This run uses the IHP SG13G2 PDK with a modified .lib file. The gates' delay, capacitance and power values were changed, so the results differ from those of the original IHP SG13G2. The other PDK files (.lef, .gds, wire RC) are unchanged.

## src/rtl/decoder_pkg.sv

```systemverilog
// Shared state encoding and sizing helpers for the registered one-hot pulse decoder.
package decoder_pkg;

  typedef enum logic [1:0] {
    IDLE  = 2'd0,
    DRIVE = 2'd1,
    GAP   = 2'd2
  } stateT;

  localparam int DEFAULT_CODE_W = 2;

  function automatic int outWidth(input int codeW);
    return 1 << codeW;
  endfunction

  function automatic int maxInt(input int a, input int b);
    return (a > b) ? a : b;
  endfunction

endpackage

```

## src/rtl/pulse_timer.sv

```systemverilog
// Loadable down-counter that stops at zero; shared by the drive window and the idle gap.
module pulse_timer #(
  parameter int W = 2
) (
  input  logic         clk,
  input  logic         rst_n,
  input  logic         load,
  input  logic [W-1:0] value,
  input  logic         dec,
  output logic         zero
);

  logic [W-1:0] count;

  // Load has priority over decrement, and the count never wraps below zero.
  always_ff @(posedge clk) begin
    if (!rst_n) begin
      count <= '0;
    end else if (load) begin
      count <= value;
    end else if (dec && (count != '0)) begin
      count <= count - W'(1);
    end
  end

  assign zero = (count == '0);

endmodule

```

## src/rtl/decoder_2to4_pulse.sv

```systemverilog
// Registered binary-to-one-hot decoder: each accepted code is driven for HOLD_CYCLES clocks,
// followed by GAP_CYCLES all-zero clocks, with a one-entry pending slot for the next code.
module decoder_2to4_pulse
  import decoder_pkg::*;
#(
  parameter int CODE_W      = DEFAULT_CODE_W,
  parameter int HOLD_CYCLES = 1,
  parameter int GAP_CYCLES  = 0,
  localparam int OUT_W      = outWidth(CODE_W)
) (
  input  logic              clk,
  input  logic              rst_n,
  input  logic              in_valid,
  input  logic [CODE_W-1:0] in_code,
  output logic              in_ready,
  output logic              out_valid,
  output logic [OUT_W-1:0]  out_onehot,
  output logic [CODE_W-1:0] out_code,
  output logic              busy
);

  localparam int CNT_W = $clog2(maxInt(HOLD_CYCLES, GAP_CYCLES) + 1);
  localparam logic [CNT_W-1:0] HOLD_LOAD = CNT_W'(HOLD_CYCLES - 1);
  localparam logic [CNT_W-1:0] GAP_LOAD  = CNT_W'((GAP_CYCLES > 0) ? GAP_CYCLES - 1 : 0);

  stateT             state;
  stateT             nextState;
  logic [CODE_W-1:0] activeCode;
  logic [CODE_W-1:0] nextCode;
  logic [CODE_W-1:0] pendCode;
  logic [CODE_W-1:0] nextPendCode;
  logic              pendVld;
  logic              nextPendVld;
  logic              timerLoad;
  logic              timerDec;
  logic              timerZero;
  logic [CNT_W-1:0]  timerValue;
  logic              transfer;
  logic [OUT_W-1:0]  decoded;

  assign in_ready = rst_n & ~pendVld;
  assign transfer = in_valid & in_ready;
  assign busy     = (state != IDLE) | pendVld;
  assign decoded  = OUT_W'(1) << nextCode;

  pulse_timer #(
    .W(CNT_W)
  ) uTimer (
    .clk  (clk),
    .rst_n(rst_n),
    .load (timerLoad),
    .value(timerValue),
    .dec  (timerDec),
    .zero (timerZero)
  );

  // A full pending slot always wins at window end; because in_ready is low while the slot
  // is full, a bypass of the incoming code can only happen with the slot empty.
  always_comb begin
    nextState    = state;
    nextCode     = activeCode;
    nextPendVld  = pendVld;
    nextPendCode = pendCode;
    timerLoad    = 1'b0;
    timerValue   = HOLD_LOAD;
    timerDec     = 1'b0;
    unique case (state)
      IDLE: begin
        if (transfer) begin
          nextState = DRIVE;
          nextCode  = in_code;
          timerLoad = 1'b1;
        end
      end
      DRIVE, GAP: begin
        if (!timerZero) begin
          timerDec = 1'b1;
          if (transfer) begin
            nextPendVld  = 1'b1;
            nextPendCode = in_code;
          end
        end else if ((state == DRIVE) && (GAP_CYCLES > 0)) begin
          nextState  = GAP;
          timerLoad  = 1'b1;
          timerValue = GAP_LOAD;
          if (transfer) begin
            nextPendVld  = 1'b1;
            nextPendCode = in_code;
          end
        end else if (pendVld) begin
          nextState   = DRIVE;
          nextCode    = pendCode;
          nextPendVld = 1'b0;
          timerLoad   = 1'b1;
        end else if (transfer) begin
          nextState = DRIVE;
          nextCode  = in_code;
          timerLoad = 1'b1;
        end else begin
          nextState = IDLE;
        end
      end
      default: begin
        nextState = IDLE;
      end
    endcase
  end

  // Outputs are registered from the next state so they line up with the state they describe.
  always_ff @(posedge clk) begin
    if (!rst_n) begin
      state      <= IDLE;
      activeCode <= '0;
      pendVld    <= 1'b0;
      pendCode   <= '0;
      out_valid  <= 1'b0;
      out_onehot <= '0;
      out_code   <= '0;
    end else begin
      state      <= nextState;
      activeCode <= nextCode;
      pendVld    <= nextPendVld;
      pendCode   <= nextPendCode;
      out_valid  <= (nextState == DRIVE);
      out_onehot <= (nextState == DRIVE) ? decoded : '0;
      out_code   <= (nextState == DRIVE) ? nextCode : '0;
    end
  end

endmodule
```

## config.mk

```make
export PLATFORM = ihp-sg13g2
export DESIGN_NAME = decoder_2to4_pulse
export DESIGN_NICKNAME = d
export VERILOG_FILES = /design/src/rtl/decoder_pkg.sv /design/src/rtl/pulse_timer.sv /design/src/rtl/decoder_2to4_pulse.sv
export SDC_FILE = /design/constraint.sdc
export NUM_CORES = 1
export LEC_CHECK = 0
export ABC_AREA = 1
export BUFFER_PORTS_ARGS = -buffer_cell sg13g2_buf_2
export CAP_MARGIN = 20
export CORE_MARGIN = 25
export CORE_UTILIZATION = 30
export CTS_CLUSTER_SIZE = 5
export DETAILED_ROUTE_END_ITERATION = 10
export LIB_FILES = /design/modified/sg13g2_stdcell_typ_1p20V_25C.lib
export PLACE_DENSITY_LB_ADDON = 0.25
export SYNTH_ARGS = -nofsm -noshare
export SYNTH_HDL_FRONTEND = slang
export SYNTH_SLANG_ARGS = --single-unit
```

## constraint.sdc

```tcl
create_clock -name clk -period 1.38 [get_ports clk]
set_input_delay 0 -clock clk [delete_from_list [all_inputs] [get_ports clk]]
set_output_delay 0 -clock clk [all_outputs]
set_load 0.01 [all_outputs]
```

## ihp-sg13g2_excerpts/config.mk

```make
# From ihp-sg13g2/config.mk (excerpt)
# The design's config.mk overrides what is set with ?=.
export DONT_USE_CELLS += \
sg13g2_lgcp_1 \
sg13g2_sighold \
sg13g2_slgcp_1 \
sg13g2_dfrbp_2
export IO_PLACER_V ?= Metal2
export IO_PLACER_H ?= Metal3
export CORE_MARGIN ?= 17.5
export PLACE_DENSITY ?= 0.65
export MIN_ROUTING_LAYER    ?= Metal2
export MAX_ROUTING_LAYER    ?= Metal5
```

## ihp-sg13g2_excerpts/tech.lef

```lef
# From ihp-sg13g2/lef/sg13g2_tech.lef (excerpt)
LAYER Metal2
  TYPE ROUTING ;
  DIRECTION VERTICAL ;
  PITCH 0.48 ;
  WIDTH 0.20 ;
END Metal2
LAYER Metal3
  TYPE ROUTING ;
  DIRECTION HORIZONTAL ;
  PITCH 0.42 ;
  WIDTH 0.20 ;
END Metal3
LAYER Metal4
  TYPE ROUTING ;
  DIRECTION VERTICAL ;
  PITCH 0.48 ;
  WIDTH 0.20 ;
END Metal4
LAYER Metal5
  TYPE ROUTING ;
  DIRECTION HORIZONTAL ;
  PITCH 0.42 ;
  WIDTH 0.20 ;
END Metal5
# From ihp-sg13g2/lef/sg13g2_stdcell.lef (excerpt)
SITE CoreSite
  CLASS CORE ;
  SIZE 0.48 BY 3.78 ;
END CoreSite
```

## ihp-sg13g2_excerpts/setRC.tcl

```tcl
# From ihp-sg13g2/setRC.tcl (excerpt)
# kohm/um and pF/um, for estimates until the routed wires are extracted.
set_layer_rc -layer Metal2 -resistance 2.53519E-03 -capacitance 1.69121E-04
set_layer_rc -layer Metal3 -resistance 1.54329E-03 -capacitance 1.82832E-04
set_layer_rc -layer Metal4 -resistance 6.31424E-04 -capacitance 1.66454E-04
set_layer_rc -layer Metal5 -resistance 6.84051E-04 -capacitance 8.57431E-05
set_wire_rc -signal -resistance 2.07259E-03 -capacitance 1.73072E-04
set_wire_rc -clock -resistance 2.48603E-03 -capacitance 1.44812E-04
```

## ihp-sg13g2_excerpts/modified/cells.lib

```liberty
/* modified .lib: these are not the original PDK's values */
/* An excerpt, not the whole library; the values are the modified ones that the flow read. It holds,
   for a selection of cell families, the type with the most instances after synthesis of the first
   run. It also covers part of the worst setup path after synthesis of the first run. Delay tables
   are given for some arcs of that path, cut to the rows and columns near its slews and loads. Where
   several tables fit an arc's edges, the slowest sets its delay; tables that set no delay on this
   path are left out. Further tables are examples, with their first few index points only.
   Everything else is left out. */
/* /design/modified/sg13g2_stdcell_typ_1p20V_25C.lib (modified) */
library (sg13g2_stdcell_typ_1p20V_25C) {
  delay_model : table_lookup;
  capacitive_load_unit (1,pf);
  leakage_power_unit : "1pW";
  time_unit : "1ns";
  voltage_unit : "1V";
  nom_voltage : 1.2;
  power_lut_template (POWER_7x7ds1) {
    variable_1 : input_transition_time;
    variable_2 : total_output_net_capacitance;
  }
  lu_table_template (TIMING_DELAY_7x7ds1) {
    variable_1 : input_net_transition;
    variable_2 : total_output_net_capacitance;
  }
  power_lut_template (passive_POWER_7x1ds1) {
    variable_1 : input_transition_time;
  }
  cell (sg13g2_a21oi_1) {
    area : 9.072;
    cell_leakage_power : 190.032;
    pin (Y) {
      direction : "output";
      function : "!((A1*A2)+B1)";
      max_capacitance : 0.3;
      timing () {
        related_pin : "A1";
        timing_sense : negative_unate;
        timing_type : combinational;
        cell_rise (TIMING_DELAY_7x7ds1) {
          index_1 ("0.0186, 0.0966");
          index_2 ("0.001, 0.0234, 0.039");
          values ( \
            "0.0361209, 0.137601, 0.206927", \
            "0.0559388, 0.162595, 0.232247" \
          );
        }
      }
    }
    pin (A1) {
      direction : "input";
      capacitance : 0.00265225;
    }
    pin (A2) {
      direction : "input";
      capacitance : 0.00268355;
    }
    pin (B1) {
      direction : "input";
      capacitance : 0.0025329;
    }
  }
  cell (sg13g2_and2_1) {
    area : 9.072;
    cell_leakage_power : 309.623;
    pin (X) {
      direction : "output";
      function : "(A*B)";
      max_capacitance : 0.3;
      timing () {
        related_pin : "A";
        timing_sense : positive_unate;
        timing_type : combinational;
        cell_rise (TIMING_DELAY_7x7ds1) {
          index_1 ("0.0186, 0.0966");
          index_2 ("0.001, 0.0234, 0.039");
          values ( \
            "0.0483972, 0.0986099, 0.130513", \
            "0.0718957, 0.122819, 0.154667" \
          );
        }
      }
    }
    pin (A) {
      direction : "input";
      capacitance : 0.00216118;
    }
    pin (B) {
      direction : "input";
      capacitance : 0.0021557;
    }
  }
  cell (sg13g2_buf_8) {
    area : 23.5872;
    cell_leakage_power : 886.643;
    pin (X) {
      direction : "output";
      function : "A";
      max_capacitance : 2.4;
      timing () {
        related_pin : "A";
        timing_sense : positive_unate;
        timing_type : combinational;
        cell_rise (TIMING_DELAY_7x7ds1) {
          index_1 ("0.0186, 0.0966");
          index_2 ("0.001, 0.1872, 0.312");
          values ( \
            "0.0379919, 0.0875235, 0.117353", \
            "0.0637014, 0.114033, 0.143761" \
          );
        }
      }
    }
    pin (A) {
      direction : "input";
      capacitance : 0.00728091;
    }
  }
  cell (sg13g2_dfrbpq_1) {
    area : 48.9888;
    cell_leakage_power : 1010.82;
    pin (Q) {
      direction : "output";
      function : "IQ";
      max_capacitance : 0.3;
      timing () {
        related_pin : "CLK";
        timing_sense : non_unate;
        timing_type : rising_edge;
        cell_rise (TIMING_DELAY_7x7ds1) {
          index_1 ("0.0186, 0.0966");
          index_2 ("0.0234, 0.039");
          values ( \
            "0.21934, 0.262223", \
            "0.257105, 0.300103" \
          );
        }
      }
    }
    pin (CLK) {
      direction : "input";
      capacitance : 0.00238192;
      internal_power () {
        rise_power (passive_POWER_7x1ds1) {
          index_1 ("0.0186, 0.0966, 0.174");
          values ( \
            "0.00574434, 0.00554346, 0.00555719" \
          );
        }
      }
    }
    pin (D) {
      direction : "input";
      capacitance : 0.00122087;
    }
    pin (RESET_B) {
      direction : "input";
      capacitance : 0.00437453;
    }
    ff (IQ,IQN) {
      clear : "RESET_B'";
      clocked_on : "CLK";
      next_state : "D";
    }
  }
  cell (sg13g2_inv_1) {
    area : 5.4432;
    cell_leakage_power : 86.9444;
    pin (Y) {
      direction : "output";
      function : "!(A)";
      max_capacitance : 0.3;
      timing () {
        related_pin : "A";
        timing_sense : negative_unate;
        timing_type : combinational;
        cell_rise (TIMING_DELAY_7x7ds1) {
          index_1 ("0.0186, 0.0966");
          index_2 ("0.001, 0.0234");
          values ( \
            "0.0187139, 0.0772562", \
            "0.0362484, 0.115915" \
          );
        }
      }
      internal_power () {
        related_pin : "A";
        rise_power (POWER_7x7ds1) {
          index_1 ("0.0186, 0.0966");
          index_2 ("0.001, 0.0234, 0.039");
          values ( \
            "0.00133617, 0.00171823, 0.00171297", \
            "0.00133577, 0.00150555, 0.00157301" \
          );
        }
      }
    }
    pin (A) {
      direction : "input";
      capacitance : 0.00361299;
    }
  }
  cell (sg13g2_nand2_1) {
    area : 7.2576;
    cell_leakage_power : 155.992;
    pin (Y) {
      direction : "output";
      function : "!(A*B)";
      max_capacitance : 0.3;
      timing () {
        related_pin : "A";
        timing_sense : negative_unate;
        timing_type : combinational;
        cell_rise (TIMING_DELAY_7x7ds1) {
          index_1 ("0.0186, 0.0966");
          index_2 ("0.001, 0.0234");
          values ( \
            "0.0184016, 0.0703568", \
            "0.0354015, 0.104906" \
          );
        }
      }
    }
    pin (A) {
      direction : "input";
      capacitance : 0.00282821;
    }
    pin (B) {
      direction : "input";
      capacitance : 0.00291856;
    }
  }
  cell (sg13g2_nor2_1) {
    area : 7.2576;
    cell_leakage_power : 150.921;
    pin (Y) {
      direction : "output";
      function : "!(A+B)";
      max_capacitance : 0.3;
      timing () {
        related_pin : "B";
        timing_sense : negative_unate;
        timing_type : combinational;
        cell_rise (TIMING_DELAY_7x7ds1) {
          index_1 ("0.0186, 0.0966");
          index_2 ("0.001, 0.0234, 0.039");
          values ( \
            "0.0315449, 0.149417, 0.2296", \
            "0.0519033, 0.180837, 0.261109" \
          );
        }
      }
    }
    pin (A) {
      direction : "input";
      capacitance : 0.00301027;
    }
    pin (B) {
      direction : "input";
      capacitance : 0.00288987;
    }
  }
  cell (sg13g2_o21ai_1) {
    area : 9.072;
    cell_leakage_power : 245.682;
    pin (Y) {
      direction : "output";
      function : "!((A1+A2)*B1)";
      max_capacitance : 0.3;
      timing () {
        related_pin : "B1";
        timing_sense : negative_unate;
        timing_type : combinational;
        when : "(!A1 * A2)";
        cell_rise (TIMING_DELAY_7x7ds1) {
          index_1 ("0.0186, 0.0966, 0.174");
          index_2 ("0.001, 0.0234, 0.039");
          values ( \
            "0.0136299, 0.0540088, 0.0811985", \
            "0.0259958, 0.0765731, 0.104354", \
            "0.0325064, 0.095394, 0.125451" \
          );
        }
      }
      internal_power () {
        related_pin : "B1";
        rise_power (POWER_7x7ds1) {
          index_1 ("0.0186, 0.0966, 0.174");
          index_2 ("0.001, 0.0234");
          values ( \
            "0.00139817, 0.00182217", \
            "0.00127155, 0.00162731", \
            "0.00139397, 0.00150788" \
          );
        }
      }
    }
    pin (A1) {
      direction : "input";
      capacitance : 0.00333783;
    }
    pin (A2) {
      direction : "input";
      capacitance : 0.00330719;
    }
    pin (B1) {
      direction : "input";
      capacitance : 0.00317753;
    }
  }
  cell (sg13g2_tiehi) {
    area : 7.2576;
    cell_leakage_power : 148.649;
    pin (L_HI) {
      direction : "output";
      function : "1";
    }
  }
  cell (sg13g2_xnor2_1) {
    area : 14.5152;
    cell_leakage_power : 346.685;
    pin (Y) {
      direction : "output";
      function : "!(A^B)";
      max_capacitance : 0.3;
      timing () {
        related_pin : "A";
        timing_sense : non_unate;
        timing_type : combinational;
        cell_rise (TIMING_DELAY_7x7ds1) {
          index_1 ("0.0186, 0.0966");
          index_2 ("0.001, 0.0234, 0.039");
          values ( \
            "0.0315497, 0.108121, 0.160281", \
            "0.0475239, 0.126778, 0.17915" \
          );
        }
      }
    }
    pin (A) {
      direction : "input";
      capacitance : 0.00590288;
    }
    pin (B) {
      direction : "input";
      capacitance : 0.00534273;
    }
  }
}
```

Results with the modified .lib:
# After elaboration in Yosys (flattened, before gate mapping)
# Cells that the tools add are included.
[word_totals]
ff_bits = 15
latch_bits = 0
ramBits = 0
mem_bits_ro = 0
inputBits = 5
output_inout_bits = 9
wordCells = 44
n_memories = 0
[op_classes]
add_sub_neg = 1
mul = 0
div_mod_pow = 0
n_lt_le_gt_ge = 0
n_eq_ne = 4
shifts = 1
n_mux = 17
bitwise = 5
reduce_logical = 8
[ops]
columns = ["cell", "n"]
rows = [
  ["$mux 2", 5],
  ["$mux 1", 9],
  ["$pmux 2 s2", 2],
  ["$eq 2x1->1 const B", 2],
  ["$reduce_and 2->1", 2],
  ["$reduce_or 2->1", 2],
  ["$shl 1x2->4 const A", 1],
  ["$reduce_and 3->1", 1],
  ["$and 1x1->1", 2],
  ["$eq 2x2->1 const B", 1],
  ["$logic_not 2->1", 1],
  ["$ne 2x2->1 const B", 1],
  ["$not 1->1", 2],
  ["$pmux 1 s2", 1],
  ["$reduce_bool 2->1", 1],
  ["$logic_and 1x1->1", 1],
  ["$or 1x1->1", 1],
  ["$sub 1x1->1 const B", 1],
]

# Depth between registers and ports, before layout
# Gate-level depths: netlist of the first run.
[logic_depth]
depth_word = 9
ltp_mapped = 9
ltp_nobuf = 9

# By module
# Synthesis of the first run repeated with hierarchy kept, for this count alone.
[unflattened]
cells_unflattened = 95
area_unflattened_um2 = 1333.6
[modules_own_cells]
columns = ["mod", "instances", "cells_per_inst", "area_per_inst_um2", "seq_area_each_um2"]
rows = [
  ["decoder_2to4_pulse", 1, 87, 1228.3, 636.9],
  ["pulse_timer", 1, 8, 105.2, 49.0],
]

# Least setup slack after synthesis of the first run
# OpenSTA, ideal clock, no wires.
[synth_timing]
kind = "register to register"
start = "reg state[0]"
end = "reg out_onehot[1]"
setup_ns = 0.118
t_arrival_ns = 0.651
t_required_ns = 1.262
path_slack_ns = 0.612
path_stages_with_launch = 8
path_buffers = 0
period_less_slack_ns = 0.768
path_cell_list = "dfrbpq_1 > nor2_2 > inv_1 > o21ai_1 > o21ai_1 > nor2_2 > nor2_1 > nor2b_1"
[synth_between]
elab_chain_len = 5
elab_cells_between_ends = 11
cone_classes = "eq/ne: 3; shift: 1; mux: 4; reduce/logical: 3"
[synth_lines]
columns = ["item", "line", "text"]
rows = [
  ["from (decl)", "decoder_2to4_pulse.sv:26", "stateT state;"],
  ["from (signal assigned)", "decoder_2to4_pulse.sv:120", "state <= nextState;"],
  ["$eq 2x1->1 or $eq 2x2->1 (tied branches)", "decoder_2to4_pulse.sv:67", "unique case (state)"],
  ["$reduce_or 2->1", "decoder_2to4_pulse.sv:67", ""],
  ["$pmux 2 s2", "decoder_2to4_pulse.sv:67", ""],
  ["$eq 2x1->1", "decoder_2to4_pulse.sv:125", "out_onehot <= (nextState == DRIVE) ? decoded : '0;"],
  ["$reduce_and 2->1 (no source line)", "n/a", ""],
  ["to (signal assigned)", "decoder_2to4_pulse.sv:125", ""],
  ["to (decl)", "decoder_2to4_pulse.sv:17", "output logic [OUT_W-1:0] out_onehot,"],
]
# Parallel ways exist; a longest one is shown, timed or not.
# A chain may end at the register's enable or synchronous reset.

# Worst setup path after layout of the first run
[layout_timing]
start = "reg state[0]"
end = "reg out_onehot[3]"
# Same word-level chain as after synthesis.

# Use of the excerpt's cells after synthesis of the first run
[synth_cells_by_type]
columns = ["cell_type", "n", "area_um2"]
rows = [
  ["inv_1", 18, 98.0],
  ["o21ai_1", 15, 136.1],
  ["dfrbpq_1", 14, 685.8],
  ["nand2_1", 8, 58.1],
  ["nor2_1", 5, 36.3],
  ["a21oi_1", 3, 27.2],
  ["buf_8", 1, 23.6],
  ["xnor2_1", 1, 14.5],
  ["and2_1", 1, 9.1],
  ["tiehi", 1, 7.3],
  ["types not in the excerpt (10)", 17, 183.3],
  ["all cells", 84, 1279.2],
]

# Slew, load and delay along the worst setup path after synthesis of the first run
# OpenSTA, ideal clock, no wires.
[synth_path_start]
kind = "register to register"
launch_clk_at_ns = 0.0000
[synth_arcs]
columns = ["cell_type", "arc", "edge_in_out", "in_slew_ns", "output_load_pF", "arc_delay_ns"]
rows = [
  ["dfrbpq_1", "CLK->Q", "rise->rise", 0.0000, 0.0344, 0.2404],
  ["nor2_2", "A->Y", "rise->fall", 0.1455, 0.0095, 0.0689],
  ["inv_1", "A->Y", "fall->rise", 0.0443, 0.0063, 0.0400],
  ["o21ai_1", "B1->Y", "rise->fall", 0.0350, 0.0144, 0.0488],
  ["o21ai_1", "B1->Y", "fall->rise", 0.0542, 0.0108, 0.0390],
  ["nor2_2", "A->Y", "rise->fall", 0.0745, 0.0092, 0.0497],
  ["nor2_1", "B->Y", "fall->rise", 0.0321, 0.0085, 0.0753],
  ["nor2b_1", "B_N->Y", "rise->rise", 0.0799, 0.0012, 0.0886],
]
[synth_capture]
t_arrival_ns = 0.6506
t_required_ns = 1.2623
path_slack_ns = 0.6117

Results with the modified .lib:
==> results of run 1 <==
critical path, cell delays in order, from the launching register on:
cell      delay (ps)
dfrbpq_1         260
xor2_1           150
nand2_2           60
o21ai_1           60
nand2_2           40
o21ai_1           70
o21ai_1           50
nor2_1            40
cells by family after synthesis:
group,Yosys count,share of synthesized area (%)
flops,14,53.62
compound gates,20,15.04
other cells,1,0.5674
xor+xnor,2,2.270
simple gates,27,18.16
buf+inv,20,10.35
placed cells by master (no fill, tap or decap), drive strengths merged:
master and n:
xor2 1, nand2 10, inv 19, dfrbpq 14
a21oi 4, o21ai 15, buf 16, tiehi 14
nor3 2, and2 1, a221oi 1, xnor2 1
nand4 1, nor2 8, nand3 2, nor2b 3
stage by stage:
step,instances,cell area [sq um],hold WS [ps],util [%]
6_report,112,1495,16.33,38.15
5_1_grt,112,1495,9.350,38.15
4_1_cts,112,1495,12.89,38.15
3_5_place_dp,109,1468,145.3,37.45
3_3_place_gp,109,1468,137.0,37.45
2_1_floorplan,97,1374,82.75,-
how the worst max path moves through the flow:
stage	startpoint	endpoint	slack [ps]	cells past startpoint
CTS	state[0]	out_onehot[3]	500	7
global route	state[0]	out_onehot[1]	400	7
detailed placement	state[0]	out_onehot[3]	540	7
finish	state[0]	out_onehot[3]	520	7
floorplan	state[0]	out_onehot[1]	610	7
global placement	pendVld	out_onehot[0]	550	7
state kept, by name, indices dropped and copies added, names as in the netlist:
signal	cells
pendCode	2
out_code	2
pendVld	1
uTimer.count	1
out_onehot	4
activeCode	2
state	2
routing by layer:
layer | track usage (%) | vias up
Metal1 | - | 316
Metal3 | 4.321 | 8
Metal2 | 5.217 | 258
Metal5 | 0 | -
Metal4 | 0 | 0
layout make-up:
type                       count  area (sq um)  share of cell area (%)
clock buffer                   3         27.22                   1.820
inverter                      19         108.9                   7.282
multi-input combinational     49         453.6                   30.34
sequential                    14         685.8                   45.87
tie                           14         101.6                   6.796
timing repair buffer          13         117.9                   7.888
power breakdown:
part	total [mW]	switching [mW]	internal [mW]
Combinational	0.0412	0.0292	0.0119
Clock	0.0977	0.0724	0.0250
Sequential	0.293	0.00326	0.289
Total	0.431	0.105	0.326
==> impl_results.md, run 1 <==
* Area grow syn2layout at 16.88%
* CTS Hold Buffers Added at 0
* First-pass GRT wire length at 3513 um
* Drt wl/cell at 18.96 um
* IO Port Bufs at 13
* Gr ovfl total at 0
* CTS tree: built
* #FFs+latches synth at 14
* Die area at 13,290 sq um
* Share of post-route cells with drive strength above 1 at 20.54%
* Vias in the first global route at between 500 and 600
* Maximum clock frequency at 1.158 GHz
* Chip width at 115.3 um
* Tapcells inserted at 0
* Worst Hold Class: input pin to flip-flop
* Max-Cap Viols at 0
* Wl on Metal2 at 997 um
* Nets at 119
* Maximum VDD drop at between 1 and 1.5 mV
* Leading area contributor after synthesis: dfrbpq_1
* Syn. warnings at 1
* CTS Buffer Depth at 2
* Crit-path max FO at 6
* Most common cell in the synthesized netlist: inv_1
* All-Layer GR Usage at 2.365%
* Die span in y at 115.3 um
* Synth Instances at 84
* Max Slew Vio Count at 0
* Hold_sp: in_code[0]
* CTS H-tree lvls at 1
* N_diodes at 0
* Root Driver: buf_2
* Io pins at 14
* # DRC at 0
* Core box area at 3919 sq um
* Min Tclk post-route at 863.3 ps
* Arrival @ worst endpoint at 860 ps
* Uppermost layer routed: Metal4
* Clock insertion delay at the later pin of the skew report at 110 ps
* Endpoints failing setup at 0
* Dpl ws at approximately 540 ps
* Worst Hold Depth at 3
* Leakage at 380.8 nW
* Synth area leaders: dfrbpq_1 (54%), o21ai_1 (11%), inv_1 (7.7%), nand2_1 (4.5%), nor2_1 (2.8%)
* Status: finished clean
* Initial antenna violation count at 0
* PD cells at 288.6 nW/um^2
* Starting Density at 32.64%
* Detailed Routing Iterations Pass 1 at 6
* Sequential area share after synthesis at a little over half
* Post-CTS sizing at 0
* Worst hold path endpoint: pendCode[0]
* Period utilization at 62.56%
* Largest net degree at the start of global routing at 9
* Setup bufs post-CTS at 0
* Post-synth top cells: inv_1 (18), o21ai_1 (15), dfrbpq_1 (14)
* RSZ-0062 raised after global routing: no
* Routed Antenna Nets at 0
* Setup Skew at approximately 6.1 ps
* Metal4 wire length at 36 um
* Cell variety after synth at 20
* # clock sinks at 14
* R2R setup slack at 520 ps
* Vias per Instance at 5.196
* Crit. End Element: flip-flop
* Pins over their fanout limit at 0
* Metal3 WL at 1089 um
* FF-to-FF path depth at 7
* CP required at 1370 ps
* Setup ws final at around 520 ps
* Final Hold Fails at 0
* Critical R2R Capture: out_onehot[3]
* Top_reg_cell synth: dfrbpq_1
* Setup TNS at 0 ps
* Iter 0 DRT Violations at between 40 and 50
* Setup crit start kind: flip-flop
* Detail Placement HPWL at 1731 um
* Slew @ Worst Pin at 154.4 ps
* Layout filler cell count at around 270
* Crit path kind: flip-flop to flip-flop
* Via Count at 582
* Inserted Clock Buffers at 3
* WL final at 2123 um
* Critical register-to-register path startpoint: state[0]
* GP Congestion at 0.4717
* Clock transition at the registers of the reported paths at 50 ps
* Syn_area_per_cell at 15.23 sq um
* Mapped cell area at about 1300 sq um
* Max_slew headroom at 93.84%
* Placement row count at 16
* Top cell type's share of synthesized area at 53.62%
* Total power at 0.4314 mW
Power figures use the tool's default switching activity.
==> run 2: changes to the inputs <==
ABC_AREA = 0   (was 1)
clock period = 0.8 ns   (was 1.38 ns; I/O delays follow)
Results with the modified .lib:
==> run 2 against run 1 <==
Net effect: critical endpoint is now out_onehot[2]; clock skew up 0.86 ps; critical path depth down 1; largest cell class unchanged; worst setup slack worse by 520 ps; wire length up 37%; first-iteration DRC count down 26%.
==> impl_results.md, run 2 <==
* Status: finished clean
* Iter 0 DRT Violations at 31
* Drt wl/cell at 21.85 um
* First-pass GRT wire length at between 3000 and 4000 um
* N_diodes at 0
* FF-to-FF path depth at 6
* Max-Cap Viols at 0
* Slew @ Worst Pin at ~160 ps
* Starting Density at 32.02%
* # DRC at 0
* Sequential area share after synthesis at 49.61%
* Synth area leaders: dfrbpq_1 (50%), buf_16 (6.6%), mux2_1 (5.2%), a221oi_1 (4.2%), and2_1 (2.6%)
* Root Driver: buf_2
* Crit path kind: flip-flop to flip-flop
* Crit. End Element: flip-flop
* Leakage at 397.0 nW
* Pins over their fanout limit at 0
* CP required at 780 ps
* IO Port Bufs at 13
* Layout filler cell count at 260
* Critical register-to-register path startpoint: state[0]
* All-Layer GR Usage at 2.668%
* Endpoints failing setup at 0
* Most flop-heavy register: out_onehot
* GP Congestion at 0.4828
* Setup crit start: state[0]
* Leading area contributor after synthesis: dfrbpq_1
* Chip width at 117.9 um
* Max_slew headroom at 93.73%
* Detail Placement HPWL at 1861 um
* Routed Antenna Nets at 0
* Clock transition at the registers of the reported paths at 50 ps
* Syn. warnings at 1
* Share of post-route cells with drive strength above 1 at about a third
* Critical R2R Capture: out_onehot[2]
* Fin cells at approximately 130
* Routing usage on Metal2 at ~7.4%
* Final Hold Fails at 0
* Arrival @ worst endpoint at 780 ps
* Maximum VDD drop at 3.266 mV
* R2R setup slack at roughly 0.13 ps
* Top cell type's share of synthesized area at 49.61%
* Maximum clock frequency at between 1 and 1.5 GHz
* CTS Buffer Depth at 2
* Commonest non-fill, non-tap cells in the layout: buf_1 (26), buf_2 (22), tiehi (14)
* PD cells at between 400 and 500 nW/um^2
* Inserted Clock Buffers at 3
* Max Slew Vio Count at 0
* Die span in y at 117.9 um
* Syn_area_per_cell at 18.94 sq um
* Worst Hold Class: input pin to flip-flop
* Placement row count at 17
* #FFs+latches synth at 14
* Tapcells inserted at 0
* Grt Metal3 use at under 10%
* Io pins at 14
* Top_reg_cell synth: dfrbpq_1
* Vias in the first global route at 648
* Synth Instances at 73
* Setup crit start kind: flip-flop
* CTS Hold Buffers Added at 0
* Most Used Layer, Global Route: Metal2
* # placed instances at 111
* WL final at 2906 um
* Final Util at 43.28%
* Mapped cell area at around 1400 sq um
* Metal4 Usage GRT at 0%
* Post-synth top cells: dfrbpq_1 (14), inv_1 (6), nor2_1 (5)
* Vias per Instance at 5.135
* Detailed Routing Iterations Pass 1 at 4
* Largest net degree at the start of global routing at 9
* Commonest non-fill, non-tap cell in the layout: buf_1
* Gr ovfl total at 0
* CTS tree: built
* Die area at between 10,000 and 15,000 sq um
* CTS H-tree lvls at 1
* Nets at 139
* Cell variety after synth at 27
* Max reg flops at 4
* RSZ-0062 raised after global routing: yes
* Worst setup endpoint: out_onehot[2]
* Via Count at just under 700
* Min Tclk post-route at 799.9 ps
* Setup Skew at 6.980 ps
* # clock sinks at 14
* Crit-path max FO at 6
* Most common cell in the synthesized netlist: dfrbpq_1
* Clock insertion delay at the later pin of the skew report at 120 ps
* Core box area at 4318 sq um
* Period utilization at 99.98%
* Area grow syn2layout at 35.17%
* Initial antenna violation count at 0
-- run 2: layer usage --
metal | wire [um] | up-vias | share of wire, %
Metal2 | 1694 | 302 | 58
Metal5 | 0 | - | 0
Metal3 | 1126 | 12 | 39
Metal1 | - | 369 | -
Metal4 | 85 | 0 | 2.9
-- run 2: timing repair --
| action | in CTS | in global routing |
|---|---|---|
| setup buffers | 5 | 14 |
| resized for setup | 4 | 17 |
| endpoints found under the setup margin | 6 | 9 |
| pin swaps | 2 | 9 |
-- run 2: area by class of cell --
| cell class | instances | area, sq um | area share [%] |
|---|---|---|---|
| inverters | 6 | 34.47 | 1.845 |
| multi-input cells | 48 | 580.6 | 31.07 |
| flip-flops and latches | 14 | 693.1 | 37.09 |
| clock buffers | 4 | 34.47 | 1.845 |
| repair buffers | 47 | 424.6 | 22.72 |
| tie cells | 14 | 101.6 | 5.437 |
-- run 2: cells by family after synthesis --
group	Yosys count	synth area share (%)
buffers and inverters	10	11.68
and+or+nand+nor	29	20.08
xor gates and xnor gates	1	1.050
muxes	4	5.249
AOI/OAI and AO/OA	14	11.81
DFF	14	49.61
other	1	0.5249
-- run 2: how the worst min path moves through the flow --
stage                  start           to  slack (ps)  depth (start not counted)
floorplan           in_valid      pendVld         100                          2
finish                 rst_n  pendCode[1]          10                          2
global route           rst_n  pendCode[0]           3                          2
detailed placement     rst_n  pendCode[1]         140                          2
global placement       rst_n  pendCode[0]         140                          2
CTS                    rst_n  pendCode[1]          10                          2
-- run 2: report_power, final --
| part | internal (mW) | switching, mW | total [mW] |
|---|---|---|---|
| clock | 0.0511 | 0.131 | 0.182 |
| sequential | 0.505 | 0.00744 | 0.512 |
| combinational | 0.0502 | 0.0795 | 0.130 |
| total | 0.606 | 0.218 | 0.824 |
-- run 2: per-stage QoR --
step / setup slack [ps] / hold WS (ps) / instance area (sq um) / TNS, ps / power, mW
after floorplan: 9.375 / 97.39 / 1479 / 0 / 0.5894
after global placement: -9.077 / 142.6 / 1588 / -9.077 / 0.6158
after global routing: -44.87 / 2.592 / 1869 / -208.7 / 0.8805
after detailed placement: -22.35 / 141.1 / 1588 / -22.35 / 0.6168
final: 0.1314 / 14.35 / 1869 / 0 / 0.8240
after CTS: 1.522 / 10.10 / 1677 / 0 / 0.8107
-- run 2: critical path, stage by stage, from the launching register on --
cell,delay [ps]
dfrbpq_2,220
buf_1,70
or2_2,80
o21ai_1,60
buf_1,60
and2_1,60
nor4_2,120
==> run 3: changes to the inputs <==
CELL_PAD_IN_SITES_DETAIL_PLACEMENT = 1   (was not set)
CELL_PAD_IN_SITES_GLOBAL_PLACEMENT = 1   (was not set)
Results with the modified .lib:
==> run 3 against run 2 <==
Net effect: sequential share of layout area grew 3.2 points; maximum frequency grew 0.45%; die area is the same; combinational power shrank 15%; cell count shrank 11%; clock power is essentially flat; sequential cell count is the same; design area shrank 7.9%; first-iteration DRC count grew 71%; global-route usage shrank 0.20 points.
==> impl_results.md, run 3 (synthesis results as in run 2) <==
* Status: finished clean
* Gr ovfl total at 0
* Slew @ Worst Pin at 162.9 ps
* CTS H-tree lvls at 1
* Final Util at 39.87%
* R2R setup slack at 4 ps
* Arrival @ worst endpoint at between 700 and 800 ps
* Max_slew headroom at ~94%
* Internal power at 0.5976 mW
* IO Port Bufs at 13
* Period utilization at 99.53%
* # DRC at 0
* Maximum clock frequency at 1.256 GHz
* Commonest non-fill, non-tap cell in the layout: buf_2
* FF+latch area at around 690 sq um
* Routed Antenna Nets at 0
* CTS tree: built
* Maximum VDD drop at 3.141 mV
* CP required at 780 ps
* Fin cells at 119
* Core box area at 4318 sq um
* # clock sinks at 14
* Sw Share at 25.53%
* WL final at 2551 um
* Io pins at 14
* Clock power share at around 22%
* Commonest non-fill, non-tap cells in the layout: buf_2 (23), tiehi (14), buf_1 (13)
* Via Count at 612
* Total power at 0.8030 mW
* Max-Cap Viols at 0
* Max Slew Vio Count at 0
* PD cells at about 470 nW/um^2
* Max reg flops at 4
* Hold_sp: rst_n
* Iter 0 DRT Violations at 53
* CTS Buffer Depth at 2
* Worst Hold Class: input pin to flip-flop
* Most Used Layer, Global Route: Metal2
* N_diodes at 0
* Root Driver: buf_2
* Most flop-heavy register: out_onehot
* Endpoints failing setup at 0
* Crit-path max FO at 6
* Initial antenna violation count at 0
* Metal4 Usage GRT at 0%
* Sw power at between 0.2 and 0.25 mW
* Chip width at 117.9 um
* Nets at 125
* Setup Skew at about 5.5 ps
* Layout filler cell count at 325
* # placed instances at 111
* Worst hold path endpoint: pendCode[0]
* GP Congestion at around 0.5
* Clock transition at the registers of the reported paths at 50 ps
* Vias per Instance at 5.143
* Critical register-to-register path startpoint: state[1]
* Area of the multi-input gates at 566.1 sq um
* Die span in y at 117.9 um
* Area grow syn2layout at 24.54%
* Crit. End Element: flip-flop
* Routing usage on Metal2 at 6.076%
* Tapcells inserted at 0
* Pins over their fanout limit at 0
* Grt Metal3 use at under 10%
* Crit path kind: flip-flop to flip-flop
* Detailed Routing Iterations Pass 1 at 4
* Min Tclk post-route at 796.2 ps
* RSZ-0062 raised after global routing: yes
* Die area at 13,900 sq um
* Gate power share at between 10% and 20%
* FF-to-FF path depth at 6
* Largest net degree at the start of global routing at 9
* Starting Density at 32.02%
* Leakage at 381.8 nW
* Vias in the first global route at 627
* Share of post-route cells with drive strength above 1 at roughly a third
* Setup crit start kind: flip-flop
* Hold Slack at 20.55 ps
* Setup TNS at 0 ps
* Drt wl/cell at around 21 um
* Critical R2R Capture: out_onehot[2]
* Worst Hold Depth at 2
* CTS Hold Buffers Added at 0
* Final Hold Fails at 0
* First-pass GRT wire length at 3765 um
* Detail Placement HPWL at ~2000 um
* Inserted Clock Buffers at 3
* Placement row count at 17
* Flop pwr share at between 60% and 70%
* All-Layer GR Usage at 2.463%
* Clock insertion delay at the later pin of the skew report at between 100 and 150 ps
==> run 3: cell count changes in the layout (fill, tap and decap cells not counted) <==
cell and delta:
nor3_1 +1, buf_2 +1, mux2_2 -2, buf_1 -13
nor3_2 -1, buf_8 -2, mux2_1 +2, nor2_2 -1
nor2_1 +1
==> run 3: worst max path at each step <==
stage / start / to / slack (ps)
global placement: state[1] / out_onehot[0] / 20
CTS: pendVld / out_onehot[0] / 9
global route: state[1] / out_onehot[2] / -60
detailed placement: state[1] / pendCode[0] / 4
finish: state[1] / out_onehot[2] / 4
floorplan: state[0] / out_onehot[2] / 9
==> run 3: metrics by stage <==
stage | worst slack [ps] | instance area, sq um
5_1_grt | -63.30 | 1722
3_3_place_gp | 18.59 | 1591
4_1_cts | 8.834 | 1628
3_5_place_dp | 3.664 | 1591
2_1_floorplan | 9.375 | 1479
6_report | 3.753 | 1722
==> run 3: layout make-up <==
| class | count | share of cell area [%] |
|---|---|---|
| clock buffer | 4 | 2.002 |
| tie | 14 | 5.901 |
| sequential | 14 | 40.25 |
| multi-input combinational | 48 | 32.88 |
| inverter | 6 | 2.002 |
| timing repair buffer | 33 | 16.97 |
==> run 3: per-layer routing <==
layer   wire [um]  vias to the layer above
Metal1          -                      340
Metal2       1378                      266
Metal3       1149                        6
Metal4         23                        0
Metal5          0                        -
==> run 3: worst max-delay path, stage by stage (launching register included) <==
cell	delay, ps
dfrbpq_2	210
buf_1	70
nor2_2	40
a21oi_2	70
nand4_1	70
buf_2	90
nor4_2	120
==> run 3: timing repair <==
item | in CTS | in global routing
hold endpoints to repair | 0 | 0
resized for setup | 1 | 13
setup buffers | 0 | 4
endpoints found under the setup margin | 4 | 10
cloned | 0 | 0
pin swaps | 0 | 6
==> run 3: power by group through the flow <==
stage | sequential, mW | clock (mW) | combinational (mW)
2_1_floorplan | 0.520 | 0 | 0.0697
3_3_place_gp | 0.519 | 0 | 0.0990
3_5_place_dp | 0.519 | 0 | 0.101
4_1_cts | 0.511 | 0.193 | 0.102
5_1_grt | 0.513 | 0.212 | 0.126
6_report | 0.513 | 0.180 | 0.110
